[src/rtl/match_flow_controller.sv]
// Match sequencing FSM: title, kickoff countdown, live play, pause, post-goal freeze, game over.
// Drives physics enable, one-cycle reset pulses and renderer status from registered state only.
module match_flow_controller #(
   parameter int unsigned SECOND_FRAMES     = 60,
   parameter int unsigned COUNT_START       = 3,
   parameter int unsigned GOAL_PAUSE_FRAMES = 120
) (
   input  logic       frame_clk,
   input  logic       Reset_n,
   input  logic       start_key,
   input  logic       pause_key,
   input  logic       goal_scored,
   input  logic       left_goal,
   input  logic       game_over,
   input  logic       p1_wins,
   output logic       play_enable,
   output logic       ball_reset,
   output logic       players_reset,
   output logic       game_restart,
   output logic [2:0] state_code,
   output logic [1:0] countdown_digit,
   output logic       banner_goal,
   output logic       goal_side,
   output logic [1:0] banner_winner
);

   if (SECOND_FRAMES < 1 || SECOND_FRAMES > 255 ||
       COUNT_START < 1 || COUNT_START > 3 ||
       GOAL_PAUSE_FRAMES < 1 || GOAL_PAUSE_FRAMES > 255) begin : g_param_check
      $error("match_flow_controller: parameter out of range");
   end

   localparam logic [7:0] SecLast   = 8'(SECOND_FRAMES - 1);
   localparam logic [7:0] GoalLast  = 8'(GOAL_PAUSE_FRAMES - 1);
   localparam logic [1:0] DigitInit = 2'(COUNT_START);

   typedef enum logic [2:0] {
      StIdle      = 3'd0,
      StCountdown = 3'd1,
      StPlay      = 3'd2,
      StPaused    = 3'd3,
      StGoalPause = 3'd4,
      StGameOver  = 3'd5
   } state_e;

   state_e     state_q, state_d;
   logic [7:0] cnt_q, cnt_d;
   logic [1:0] digit_q, digit_d;
   logic       side_q, side_d;
   logic       win_q, win_d;
   logic       start_q, pause_q;
   logic       ball_q, ball_d;
   logic       players_q, players_d;
   logic       restart_q, restart_d;
   logic       start_rise, pause_rise;

   assign start_rise = start_key & ~start_q;
   assign pause_rise = pause_key & ~pause_q;

   always_comb begin
      state_d   = state_q;
      cnt_d     = cnt_q;
      digit_d   = digit_q;
      side_d    = side_q;
      win_d     = win_q;
      ball_d    = 1'b0;
      players_d = 1'b0;
      restart_d = 1'b0;

      unique case (state_q)
         StIdle: begin
            if (start_rise) begin
               state_d   = StCountdown;
               cnt_d     = 8'd0;
               digit_d   = DigitInit;
               restart_d = 1'b1;
               ball_d    = 1'b1;
               players_d = 1'b1;
            end
         end
         StCountdown: begin
            if (cnt_q == SecLast) begin
               cnt_d = 8'd0;
               if (digit_q == 2'd1) begin
                  state_d = StPlay;
                  digit_d = 2'd0;
               end else begin
                  digit_d = digit_q - 2'd1;
               end
            end else begin
               cnt_d = cnt_q + 8'd1;
            end
         end
         StPlay: begin
            // A goal outranks a same-cycle pause so the score is never lost behind a pause.
            if (goal_scored) begin
               state_d = StGoalPause;
               side_d  = left_goal;
               cnt_d   = 8'd0;
            end else if (game_over) begin
               state_d = StGameOver;
               win_d   = p1_wins;
            end else if (pause_rise) begin
               state_d = StPaused;
            end
         end
         StPaused: begin
            if (pause_rise) begin
               state_d = StPlay;
            end
         end
         StGoalPause: begin
            if (cnt_q == GoalLast) begin
               cnt_d = 8'd0;
               if (game_over) begin
                  state_d = StGameOver;
                  win_d   = p1_wins;
               end else begin
                  state_d   = StCountdown;
                  digit_d   = DigitInit;
                  ball_d    = 1'b1;
                  players_d = 1'b1;
               end
            end else begin
               cnt_d = cnt_q + 8'd1;
            end
         end
         StGameOver: begin
            if (start_rise) begin
               state_d   = StCountdown;
               cnt_d     = 8'd0;
               digit_d   = DigitInit;
               side_d    = 1'b0;
               win_d     = 1'b0;
               restart_d = 1'b1;
               ball_d    = 1'b1;
               players_d = 1'b1;
            end
         end
         default: begin
            state_d = StIdle;
            cnt_d   = 8'd0;
            digit_d = 2'd0;
         end
      endcase
   end

   always_ff @(posedge frame_clk) begin
      // Key history loads the live levels in reset so a held key cannot fire afterwards.
      start_q <= start_key;
      pause_q <= pause_key;
      if (!Reset_n) begin
         state_q   <= StIdle;
         cnt_q     <= 8'd0;
         digit_q   <= 2'd0;
         side_q    <= 1'b0;
         win_q     <= 1'b0;
         ball_q    <= 1'b0;
         players_q <= 1'b0;
         restart_q <= 1'b0;
      end else begin
         state_q   <= state_d;
         cnt_q     <= cnt_d;
         digit_q   <= digit_d;
         side_q    <= side_d;
         win_q     <= win_d;
         ball_q    <= ball_d;
         players_q <= players_d;
         restart_q <= restart_d;
      end
   end

   assign state_code      = state_q;
   assign play_enable     = (state_q == StPlay);
   assign banner_goal     = (state_q == StGoalPause);
   assign countdown_digit = (state_q == StCountdown) ? digit_q : 2'd0;
   assign banner_winner   = (state_q != StGameOver) ? 2'd0 : (win_q ? 2'd1 : 2'd2);
   assign goal_side       = side_q;
   assign ball_reset      = ball_q;
   assign players_reset   = players_q;
   assign game_restart    = restart_q;

endmodule
[config.mk]
export PLATFORM = ihp-sg13g2
export DESIGN_NAME = match_flow_controller
export DESIGN_NICKNAME = d
export VERILOG_FILES = /design/src/rtl/match_flow_controller.sv
export SDC_FILE = /design/constraint.sdc
export NUM_CORES = 1
export LEC_CHECK = 0
export ABC_AREA = 1
export BUFFER_PORTS_ARGS = -buffer_cell sg13g2_buf_2
export CAP_MARGIN = 0
export CORE_UTILIZATION = 35
export DETAILED_ROUTE_END_ITERATION = 8
export PLACE_DENSITY = 0.55
export RECOVER_POWER = 25
export SKIP_LAST_GASP = 1
export SYNTH_ARGS = -nofsm -noshare
export SYNTH_HDL_FRONTEND = slang
export SYNTH_SLANG_ARGS = --single-unit
[constraint.sdc]
create_clock -name frame_clk -period 1.1 [get_ports frame_clk]
set_input_delay 0.11 -clock frame_clk [delete_from_list [all_inputs] [get_ports frame_clk]]
set_output_delay 0.11 -clock frame_clk [all_outputs]
set_load 0.02 [all_outputs]
* Word level (Yosys, flattened, before mapping)
Index checks and enable logic that the tools add are counted.
** Storage, ports and cells
- Bits in registers :: 19
- Input port bits :: 8
- Output and inout bits :: 13
- Word-level logic and storage cells :: 82
** Cells by class
- $add $sub $neg :: 2
- Eq/ne operators :: 19
- Muxes and demuxes :: 35
- Bitwise operators :: 6
- Reductions and logical operators :: 11
** Operator list (count)
- case mux 8 bit (5 select lines) :: 1
- two-way mux 8 bit :: 4
- two-way mux 3 bit :: 9
- two-way mux 2 bit :: 8
- case mux 3 bit (5 select lines) :: 1
- != test 2 bit (second input constant) :: 7
- adder 8 x 1 -> 8 bit (second input constant) :: 1
- == test 8 x 6 -> 1 bit (second input constant) :: 1
- == test 8 x 7 -> 1 bit (second input constant) :: 1
- two-way mux 1 bit :: 8
- case mux 2 bit (4 select lines) :: 1
- == test 3 x 2 -> 1 bit (second input constant) :: 2
- == test 3 bit (second input constant) :: 2
- AND reduction 3 bit :: 2
- AND reduction 6 bit :: 1
- AND reduction 5 bit :: 1
- != test 2 x 1 -> 1 bit (second input constant) :: 2
- != test 4 x 3 -> 1 bit (second input constant) :: 1
- NOT 1 bit :: 4
- case mux 1 bit (2 select lines) :: 2
- AND reduction 4 bit :: 1
- OR reduction 2 bit :: 2
- == test 3 x 1 -> 1 bit (second input constant) :: 1
- zero test 3 bit :: 1
- other kinds (8) :: 9

* Longest topological paths before layout
Gate-level depths: netlist (run 1).
- Depth after elaboration :: 6
- Depth in mapped cells :: 11
- Mapped depth without buffers :: 11

* Least setup slack after synthesis (run 1)
Ideal clock, no wire load.
- Kind :: flip-flop to flip-flop
- From :: reg state_q[1] (netlist: state_code[1])
- To :: reg win_q
- Setup time :: 0.120 ns
- Arrival time :: 0.947 ns
- Data required time :: 0.980 ns
- Path slack :: 0.032 ns
- Stages on the path, launching flop included :: 9
- Buffers on the path :: 0
- Clock period less this slack :: 1.068 ns
- Cell sequence :: dfrbpq_1 nand2_2 nor2_2 a22oi_1 nor2_2 nand2_2 nand2_1 nand2_1 nor2_1
** Between the ends
- Cells in the longest elaborated chain, start to end :: 3
- Elaborated cells on any way between the ends :: 9
- Those cells by class :: eq/ne (6); mux (1); reduce/logical (2)
** Ends and longest elaborated chain
- start: declaration :: RTL line 46 : state_e state_q, state_d;
- start signal: assignment :: RTL line 153 : state_q <= StIdle;
- start signal: assignment :: RTL line 162 : state_q <= state_d;
- == test 3 x 2 -> 1 bit *
- named net play_enable :: RTL line 16 : output logic play_enable,
- != test 2 bit (no line) / nonzero test 3 bit (equally long branches)
- AND reduction 4 bit (no line)
- end signal: assignment :: RTL line 166 : win_q <= win_d;
- end: declaration :: RTL line 50 : logic win_q, win_d;
The timed path passes the listed nets; every way through them passes the cells marked *.
A chain may end at the register's enable or synchronous reset.

* Worst setup path after layout (run 1)
- From :: reg state_q[1] (netlist: state_code[1])
- To :: out banner_winner[1]
** Between the ends
- Cells in the longest elaborated chain, start to end :: 2
** Ends and longest elaborated chain
- != test 3 bit :: RTL line 177 : assign banner_winner = (state_q != StGameOver) ? 2'd0 : (win_q ? 2'd1 : 2'd2);
- two-way mux 2 bit :: RTL line 177
- end: declaration :: RTL line 24 : output logic [1:0] banner_winner
Every way passes these cells.

==> flow_summary.json, run 1 <==
{
  "post-route-period-util_pct": 94.0,
  "clock-sinks": 19,
  "antennaDiodeCount": 0,
  "r2r-end": "digit_q[0]",
  "ctsRootBufferMaster": "buf_4",
  "whs_ns": 0.109,
  "fin_cells": 224,
  "r2r-start": "cnt_q[7]",
  "place_congestion": 0.473,
  "worstPathRequired_ns": 0.99,
  "drc": 0,
  "die_w_um": 114,
  "min_period_ns": 1.03,
  "slew_violations": 0,
  "fillerInstances": 390,
  "synthCells": 164,
  "ant_nets": 0,
  "fin_util_pct": 45.5,
  "yosys_warnings": 1,
  "ir_drop_uv": 14100,
  "nets": 233,
  "worstHoldStart": "left_goal",
  "total_leakage_power_nw": 212,
  "internal_power_mw": 1.59,
  "status": "finished clean",
  "reg2reg_slack_ns": 0.08,
  "avgSynthCellArea_um2": 13.5,
  "port_buffers": 20,
  "layout_common_cells": "32 x nand2_1, 22 x buf_1, 19 x tiehi",
  "metal3_length_um": 1640,
  "finalHoldViolations": 0,
  "final_common_cell": "nand2_1",
  "min_to": "goal_side",
  "grt_usage_pct": 4.77,
  "fin_ws_ns": 0.0661,
  "grt_remaining_overflow": 0,
  "syn_area_mm2": 0.00221,
  "ys_seq_elements": 19,
  "n_tap_cell": 0,
  "grt_pass1_wl_um": 6720,
  "cp_cell_sequence": "inv_8 -> nand3_1 -> buf_1 -> nor2_1 -> buf_2",
  "core_mm2": 0.00599,
  "viasPerCell": 5.21,
  "worstMarginPinSlew_ns": 0.179,
  "syn_to_final_growth_pct": 23.2,
  "cp-end-kind": "output port",
  "initial_utilization_pct": 36.9,
  "wl_per_cell_um": 18.9,
  "wl_metal2_um": 2520,
  "synth_cell_type_count": 24,
  "dp_slack_ns": 0.00305,
  "drv_fanout": 0,
  "cp_slowest_stage_delay_ns": 0.25,
  "grt_max_degree": 9,
  "cts_buffers": 5,
  "seqPwrFrac_pct": 49.5,
  "combPwrFrac_pct": 36.4,
  "clk_pin_slew_worst_paths_ns": 0.04,
  "min_path_cells": 3,
  "cp_data_arrival_time_ns": 0.92,
  "dpl.cell_count": 210,
  "startpoint_type": "flip-flop",
  "path_buf_inv": 3,
  "ios": 21,
  "switching_share_pct": 32.6,
  "power_switching_uw": 767,
  "crit_slowest_cell": "dfrbpq_2",
  "clock_latency_ns": 0.19,
  "die_y_um": 114,
  "fin_total_pwr_mw": 2.35,
  "powerDensity_mw_per_mm2": 864,
  "timing.fmax_mhz": 967,
  "r2r_cells": 8,
  "fin_skew_ns": 0.00516,
  "dpl_cell_area_mm2": 0.00256,
  "ys_seq_area_share_pct": 42.1,
  "p_clk_share_pct": 14.1,
  "crit_family": "buffers and inverters",
  "maxCapViolCount": 0,
  "setup_violations": 0,
  "metal4_length_um": 80,
  "drive_above_1_share_pct": 22.3,
  "placement_rows": 20,
  "post-dp-hpwl_um": 3360,
  "cts_tree": "done",
  "via_count": 1168,
  "clockBufferDepth": 2,
  "path_max_fanout": 6,
  "totalNegativeSetupSlack_ns": 0,
  "drt-pass1-iter-count": 4,
  "grt_pass1_vias": 1161,
  "relSlewSlack_pct": 92.8,
  "antenna_found_initial": 0,
  "drtIter0Drc": 84,
  "fin_area_mm2": 0.00272,
  "cts-htree-levels": 2,
  "path_class": "reg2out",
  "hold_class": "in2reg",
  "wirelength_um": 4240,
  "die_area_mm2": 0.0131
}
cell type report:
| cell class | count | area [µm²] | share of cell area, % |
|---|---|---|---|
| Timing Repair Buffer | 38 | 319 | 11.7 |
| Inverter | 17 | 118 | 4.33 |
| Multi-Input combinational cell | 125 | 1130 | 41.5 |
| Tie cell | 19 | 138 | 5.06 |
| Clock buffer | 5 | 72.6 | 2.66 |
| Sequential cell | 19 | 940 | 34.5 |
| Clock inverter | 1 | 5.44 | 0.200 |
state kept, by name, indices dropped and copies added, names as in the netlist:
signal and cells:
game_restart 1, goal_side 1, pause_q 1, start_q 1, state_code 3, digit_q 2
cnt_q 8, win_q 1, players_reset 1
synthesized netlist by cell type:
master	instances	share of area, %
a21oi_1	10	4.1
a21oi_2	3	2.0
a22oi_1	3	1.5
buf_1	1	0.33
buf_8	1	1.1
dfrbpq_1	19	42
inv_1	11	2.7
inv_2	4	1.3
inv_4	1	0.49
inv_8	1	0.82
nand2_1	32	11
nand2_2	7	3.4
nand2b_1	4	1.6
nand3_1	10	4.1
nor2_1	18	5.9
nor2_2	8	3.9
nor2b_1	9	3.7
nor3_1	5	2.1
nor4_1	2	0.99
o21ai_1	8	3.3
or2_1	1	0.41
tiehi	1	0.33
xnor2_1	4	2.6
xor2_1	1	0.66
power groups by stage:
stage	Combinational [mW]	Clock (mW)	Sequential, mW
after global routing	0.954	0.380	1.17
final	0.856	0.331	1.17
after CTS	0.824	0.346	1.16
after detailed placement	0.821	0	1.17
after floorplan	0.572	0	1.18
after global placement	0.813	0	1.17
worst min-delay path, cell delays in order:
cell and delay (ns):
buf_2 0.06, nand3_1 0.04, a21oi_1 0.06
cell families (layout without fill, tap and decap cells):
| logic type | Yosys count | count (layout) | share of synthesized area, % |
|---|---|---|---|
| AO/OA/AOI/OAI | 24 | 24 | 10.8 |
| XOR/XNOR | 5 | 5 | 3.28 |
| buffers and inverters | 19 | 61 | 6.73 |
| flip-flops | 19 | 19 | 42.1 |
| other | 1 | 19 | 0.328 |
| AND/OR/NAND/NOR | 96 | 96 | 36.7 |
per-layer routing:
metal | track usage (%) | part of all wire, % | vias up
Metal5 | 0 | 0 | -
Metal4 | 0 | 1.9 | 0
Metal3 | 7.11 | 39 | 22
Metal2 | 12.6 | 59 | 504
Metal1 | - | - | 642
how the worst max path moves through the flow:
| stage | startpoint | end | slack [ns] | cells past startpoint |
|---|---|---|---|---|
| 6_report | state_code[1] | banner_winner[1] | 0.07 | 5 |
| 5_1_grt | cnt_q[7] | win_q | -0.01 | 9 |
| 4_1_cts | state_code[1] | digit_q[0] | 0.002 | 8 |
| 3_5_place_dp | state_code[0] | digit_q[0] | 0.003 | 9 |
| 3_3_place_gp | state_code[0] | state_code[2] | -0.001 | 8 |
| 2_1_floorplan | state_code[1] | win_q | 0.03 | 8 |
repair_timing:
item,4_1_cts,5_1_grt
cloned,0,0
setup endpoints to repair,5,17
pin swaps,0,3
hold endpoints to repair,0,2
gates resized for setup,1,6
setup buffers,0,6
hold buffers,0,2
Note: power is estimated with default switching activity, not from simulation.
==> run 2, diff against run 1 <==
==> constraint.sdc (replaced) <==
create_clock -name frame_clk -period 1.1 [get_ports frame_clk]
set_input_delay 0.055 -clock frame_clk [delete_from_list [all_inputs] [get_ports frame_clk]]
set_output_delay 0.055 -clock frame_clk [all_outputs]
set_load 0.02 [all_outputs]
==> run 2 against run 1 <==
Compared with the run above: register-to-register slack is essentially flat; fmax grew 1.3%; first-iteration DRC count grew 8.3%; setup slack gained 0.013 ns; global-route usage is essentially flat.
==> flow_summary.json, run 2 (same netlist as run 1, synthesis figures left out) <==
{
  "r2r-end": "state_code[0]",
  "wirelength_um": 4260,
  "grt_pass1_wl_um": 6670,
  "n_tap_cell": 0,
  "fin_cells": 231,
  "timing.fmax_mhz": 980,
  "crit_path_start": "start_key",
  "whs_ns": 0.0567,
  "clock_latency_ns": 0.19,
  "drive_above_1_share_pct": 24.2,
  "cts_tree": "done",
  "fin_ws_ns": 0.0792,
  "clock-sinks": 19,
  "fillerInstances": 383,
  "dpl.cell_count": 209,
  "ctsRootBufferMaster": "buf_4",
  "crit_family": "buffers and inverters",
  "dp_slack_ns": -0.0143,
  "post-route-period-util_pct": 92.8,
  "initial_utilization_pct": 36.9,
  "path_max_fanout": 8,
  "r2r_cells": 10,
  "path_buf_inv": 3,
  "cp-endpoint": "cnt_q[6]",
  "place_congestion": 0.478,
  "ir_drop_uv": 7180,
  "largest-register": "cnt_q",
  "drt-pass1-iter-count": 4,
  "maxCapViolCount": 0,
  "startpoint_type": "primary input",
  "total_leakage_power_nw": 209,
  "placement_rows": 20,
  "hold_class": "in2reg",
  "fin_skew_ns": 0.00525,
  "grt_remaining_overflow": 0,
  "cts-htree-levels": 2,
  "path_class": "in2reg",
  "worstMarginPinSlew_ns": 0.197,
  "grt_pass1_vias": 1176,
  "antenna_found_initial": 0,
  "dpl_cell_area_mm2": 0.00256,
  "setup_violations": 0,
  "cp_data_arrival_time_ns": 1.08,
  "worstPathRequired_ns": 1.15,
  "grt_usage_pct": 4.76,
  "r2r-start": "state_code[2]",
  "grt_max_degree": 9,
  "largest_reg_flops": 8,
  "via_count": 1203,
  "relSlewSlack_pct": 92.1,
  "fin_total_pwr_mw": 2.41,
  "drv_fanout": 0,
  "min_path_cells": 3,
  "antennaDiodeCount": 0,
  "drtIter0Drc": 91,
  "syn_to_final_growth_pct": 26.7,
  "post-dp-hpwl_um": 3280,
  "layout_common_cells": "32 x nand2_1, 28 x buf_1, 19 x tiehi",
  "cp-end-kind": "flip-flop",
  "finalHoldViolations": 0,
  "powerDensity_mw_per_mm2": 860,
  "drc": 0,
  "reg2reg_slack_ns": 0.08,
  "path_depth": 8,
  "die_w_um": 114,
  "multi_input_area_mm2": 0.00115,
  "viasPerCell": 5.21,
  "cp_cell_sequence": "dlygate4sd3_1 -> nor2b_2 -> inv_2 -> nand3_1 -> nand2_2 -> buf_2 -> nand2_1 -> a21oi_1",
  "ios": 21,
  "crit_slowest_cell": "dlygate4sd3_1",
  "wl_per_cell_um": 18.4,
  "status": "finished clean",
  "core_mm2": 0.00599,
  "min_period_ns": 1.02,
  "slew_violations": 0,
  "nets": 240,
  "fin_area_mm2": 0.00280,
  "cts_buffers": 5,
  "die_area_mm2": 0.0131,
  "fin_util_pct": 46.8,
  "clk_pin_slew_worst_paths_ns": 0.04,
  "cp_slowest_stage_delay_ns": 0.37,
  "die_y_um": 114,
  "port_buffers": 20,
  "final_common_cell": "nand2_1",
  "ant_nets": 0,
  "clockBufferDepth": 2,
  "regArea_um2": 940,
  "totalNegativeSetupSlack_ns": 0
}
run 2: worst min-delay path: cells and delay by family:
family | cells | cell delay [ns]
buffers and inverters | 1 | 0.06
AO/OA/AOI/OAI | 1 | 0.06
AND/OR/NAND/NOR | 1 | 0.04
run 2: routing by layer:
metal / wire length (µm) / vias to the layer above / GRT usage [%]
Metal5: 0 / - / 0
Metal4: 178 / 0 / 0.147
Metal3: 1660 / 29 / 7.14
Metal2: 2420 / 521 / 12.4
Metal1: - / 653 / -
run 2: how the worst min path moves through the flow:
| stage | start | endpoint | slack (ns) |
|---|---|---|---|
| 4_1_cts | left_goal | goal_side | 0.05 |
| 3_3_place_gp | start_key | start_q | 0.15 |
| 2_1_floorplan | pause_key | pause_q | 0.09 |
| 6_report | p1_wins | win_q | 0.06 |
| 3_5_place_dp | start_key | start_q | 0.15 |
| 5_1_grt | left_goal | goal_side | 0.05 |
run 2: where the power goes:
group | internal, mW | switching [mW]
Clock | 0.170 | 0.161
Sequential | 1.09 | 0.0765
Combinational | 0.365 | 0.548
Total | 1.62 | 0.785
run 2: cell type report:
cell class	instances	share of cell area, %
sequential	19	33.6
clock inverter	1	0.194
inverter	17	4.41
tie	19	4.93
multi-input combinational	125	41.0
timing repair buffer	45	13.3
clock buffer	5	2.59
run 2: repair_timing:
| action | 4_1_cts | 5_1_grt |
|---|---|---|
| setup buffers | 0 | 15 |
| hold endpoints to repair | 2 | 0 |
| endpoints found under the setup margin | 5 | 16 |
| resized for setup | 1 | 13 |
| pin swaps | 0 | 7 |
| hold buffers | 2 | 0 |
==> run 3, diff against run 2 <==
==> constraint.sdc (replaced) <==
create_clock -name frame_clk -period 1.2 [get_ports frame_clk]
set_input_delay 0.06 -clock frame_clk [delete_from_list [all_inputs] [get_ports frame_clk]]
set_output_delay 0.06 -clock frame_clk [all_outputs]
set_load 0.02 [all_outputs]
==> run 3 against run 2 <==
Compared with the run above: largest power group unchanged; sequential power fell by 8%; sequential share of layout area is 1.8 points higher; count of clock-buffer cells in the layout did not move; wire length is 1.8% lower; critical endpoint is now cnt_q[3]; flip-flop and latch count unchanged; first-iteration DRC count shrank 34%; critical path type is now reg2reg; final area down 5.8%.
==> flow_summary.json, run 3 (same netlist as run 1, synthesis figures left out) <==
{
  "status": "finished clean",
  "dpl.cell_count": 204,
  "fillerInstances": 398,
  "nets": 223,
  "core_mm2": 0.00599,
  "grt_max_degree": 9,
  "fin_cells": 214,
  "dp_slack_ns": 0.0985,
  "finalHoldViolations": 0,
  "startpoint_type": "flip-flop",
  "clockBufferDepth": 2,
  "ant_nets": 0,
  "slew_violations": 0,
  "powerDensity_mw_per_mm2": 800,
  "wirelength_um": 4180,
  "path_class": "reg2reg",
  "n_tap_cell": 0,
  "drc": 0,
  "ios": 21,
  "antenna_found_initial": 0,
  "largest_reg_flops": 8,
  "dpl_cell_area_mm2": 0.00252,
  "relSlewSlack_pct": 92.7,
  "total_leakage_power_nw": 216,
  "port_buffers": 20,
  "cp_data_arrival_time_ns": 1.16,
  "path_max_fanout": 4,
  "post-route-period-util_pct": 91.2,
  "setup_violations": 0,
  "drv_fanout": 0,
  "drt-pass1-iter-count": 4,
  "clock-sinks": 19,
  "grt_usage_pct": 4.73,
  "min_period_ns": 1.09,
  "hold_class": "in2reg",
  "drive_above_1_share_pct": 21.0,
  "antennaDiodeCount": 0,
  "drtIter0Drc": 60,
  "grt_pass1_vias": 1143,
  "die_w_um": 114,
  "final_common_cell": "nand2_1",
  "die_y_um": 114,
  "placement_rows": 20,
  "worstPathRequired_ns": 1.27,
  "syn_to_final_growth_pct": 19.4,
  "whs_ns": 0.0617,
  "grt_pass1_wl_um": 6620,
  "worstMarginPinSlew_ns": 0.184,
  "initial_utilization_pct": 36.9,
  "fin_ws_ns": 0.106,
  "wl_per_cell_um": 19.5,
  "fin_total_pwr_mw": 2.11,
  "cts_buffers": 5,
  "largest-register": "cnt_q",
  "cts_tree": "done",
  "post-dp-hpwl_um": 3350,
  "ctsRootBufferMaster": "buf_4",
  "place_congestion": 0.465,
  "maxCapViolCount": 0,
  "cts-htree-levels": 2,
  "via_count": 1146,
  "grt_remaining_overflow": 0,
  "viasPerCell": 5.36,
  "ir_drop_uv": 7360,
  "clock_latency_ns": 0.19,
  "cp-end-kind": "flip-flop",
  "totalNegativeSetupSlack_ns": 0,
  "fin_area_mm2": 0.00264,
  "timing.fmax_mhz": 914,
  "fin_skew_ns": 0.00439,
  "fin_util_pct": 44.1,
  "layout_common_cells": "32 x nand2_1, 19 x tiehi, 18 x nor2_1",
  "clk_pin_slew_worst_paths_ns": 0.04,
  "die_area_mm2": 0.0131,
  "rsz0062_at_grt": "no"
}
==> run 3: cell types whose count changed in the layout (fill, tap and decap cells not counted), sizes merged <==
cell  change
buf      -17
==> run 3: critical path, cell delays in order (launching register included) <==
cell and delay, ns:
dfrbpq_1 0.23, nand3_1 0.13, nor2b_1 0.12, nand2_1 0.09, nand2_1 0.08, nand2_2 0.08
o21ai_1 0.16, nor2_1 0.07
==> run 3: cell type report <==
cell class	count	area (µm²)	area share (%)
Multi-Input combinational cell	125	1120	42.6
Sequential cell	19	934	35.4
Timing Repair Buffer	28	247	9.35
Tie cell	19	138	5.23
Inverter	17	118	4.47
Clock buffer	5	72.6	2.75
Clock inverter	1	5.44	0.206
==> run 3: final timing paths <==
check / slack (ns) / cells past startpoint / to / start
max: 0.11 / 7 / cnt_q[3] / cnt_q[6]
min: 0.06 / 3 / win_q / p1_wins
max reg2reg: 0.11 / 7 / cnt_q[3] / cnt_q[6]
min reg2reg: 0.31 / 2 / goal_side / goal_side
==> run 3: report_power, final <==
| part | internal (mW) | total [mW] | switching (mW) |
|---|---|---|---|
| Sequential | 0.996 | 1.07 | 0.0741 |
| Clock | 0.156 | 0.306 | 0.151 |
| Combinational | 0.269 | 0.733 | 0.464 |
| Total | 1.42 | 2.11 | 0.689 |
==> run 3: what timing repair did <==
action                                  4_1_cts  5_1_grt
setup buffers                                 0        2
endpoints found under the setup margin        0        9
endpoints found under the hold margin         2        0
resized for setup                             0        2
hold buffers                                  2        0
==> run 3: metal layers <==
layer | GRT usage (%) | up-vias | wire (µm)
Metal1 | - | 627 | -
Metal2 | 12.4 | 498 | 2410
Metal3 | 7.17 | 21 | 1700
Metal4 | 0 | 0 | 64
Metal5 | 0 | - | 0
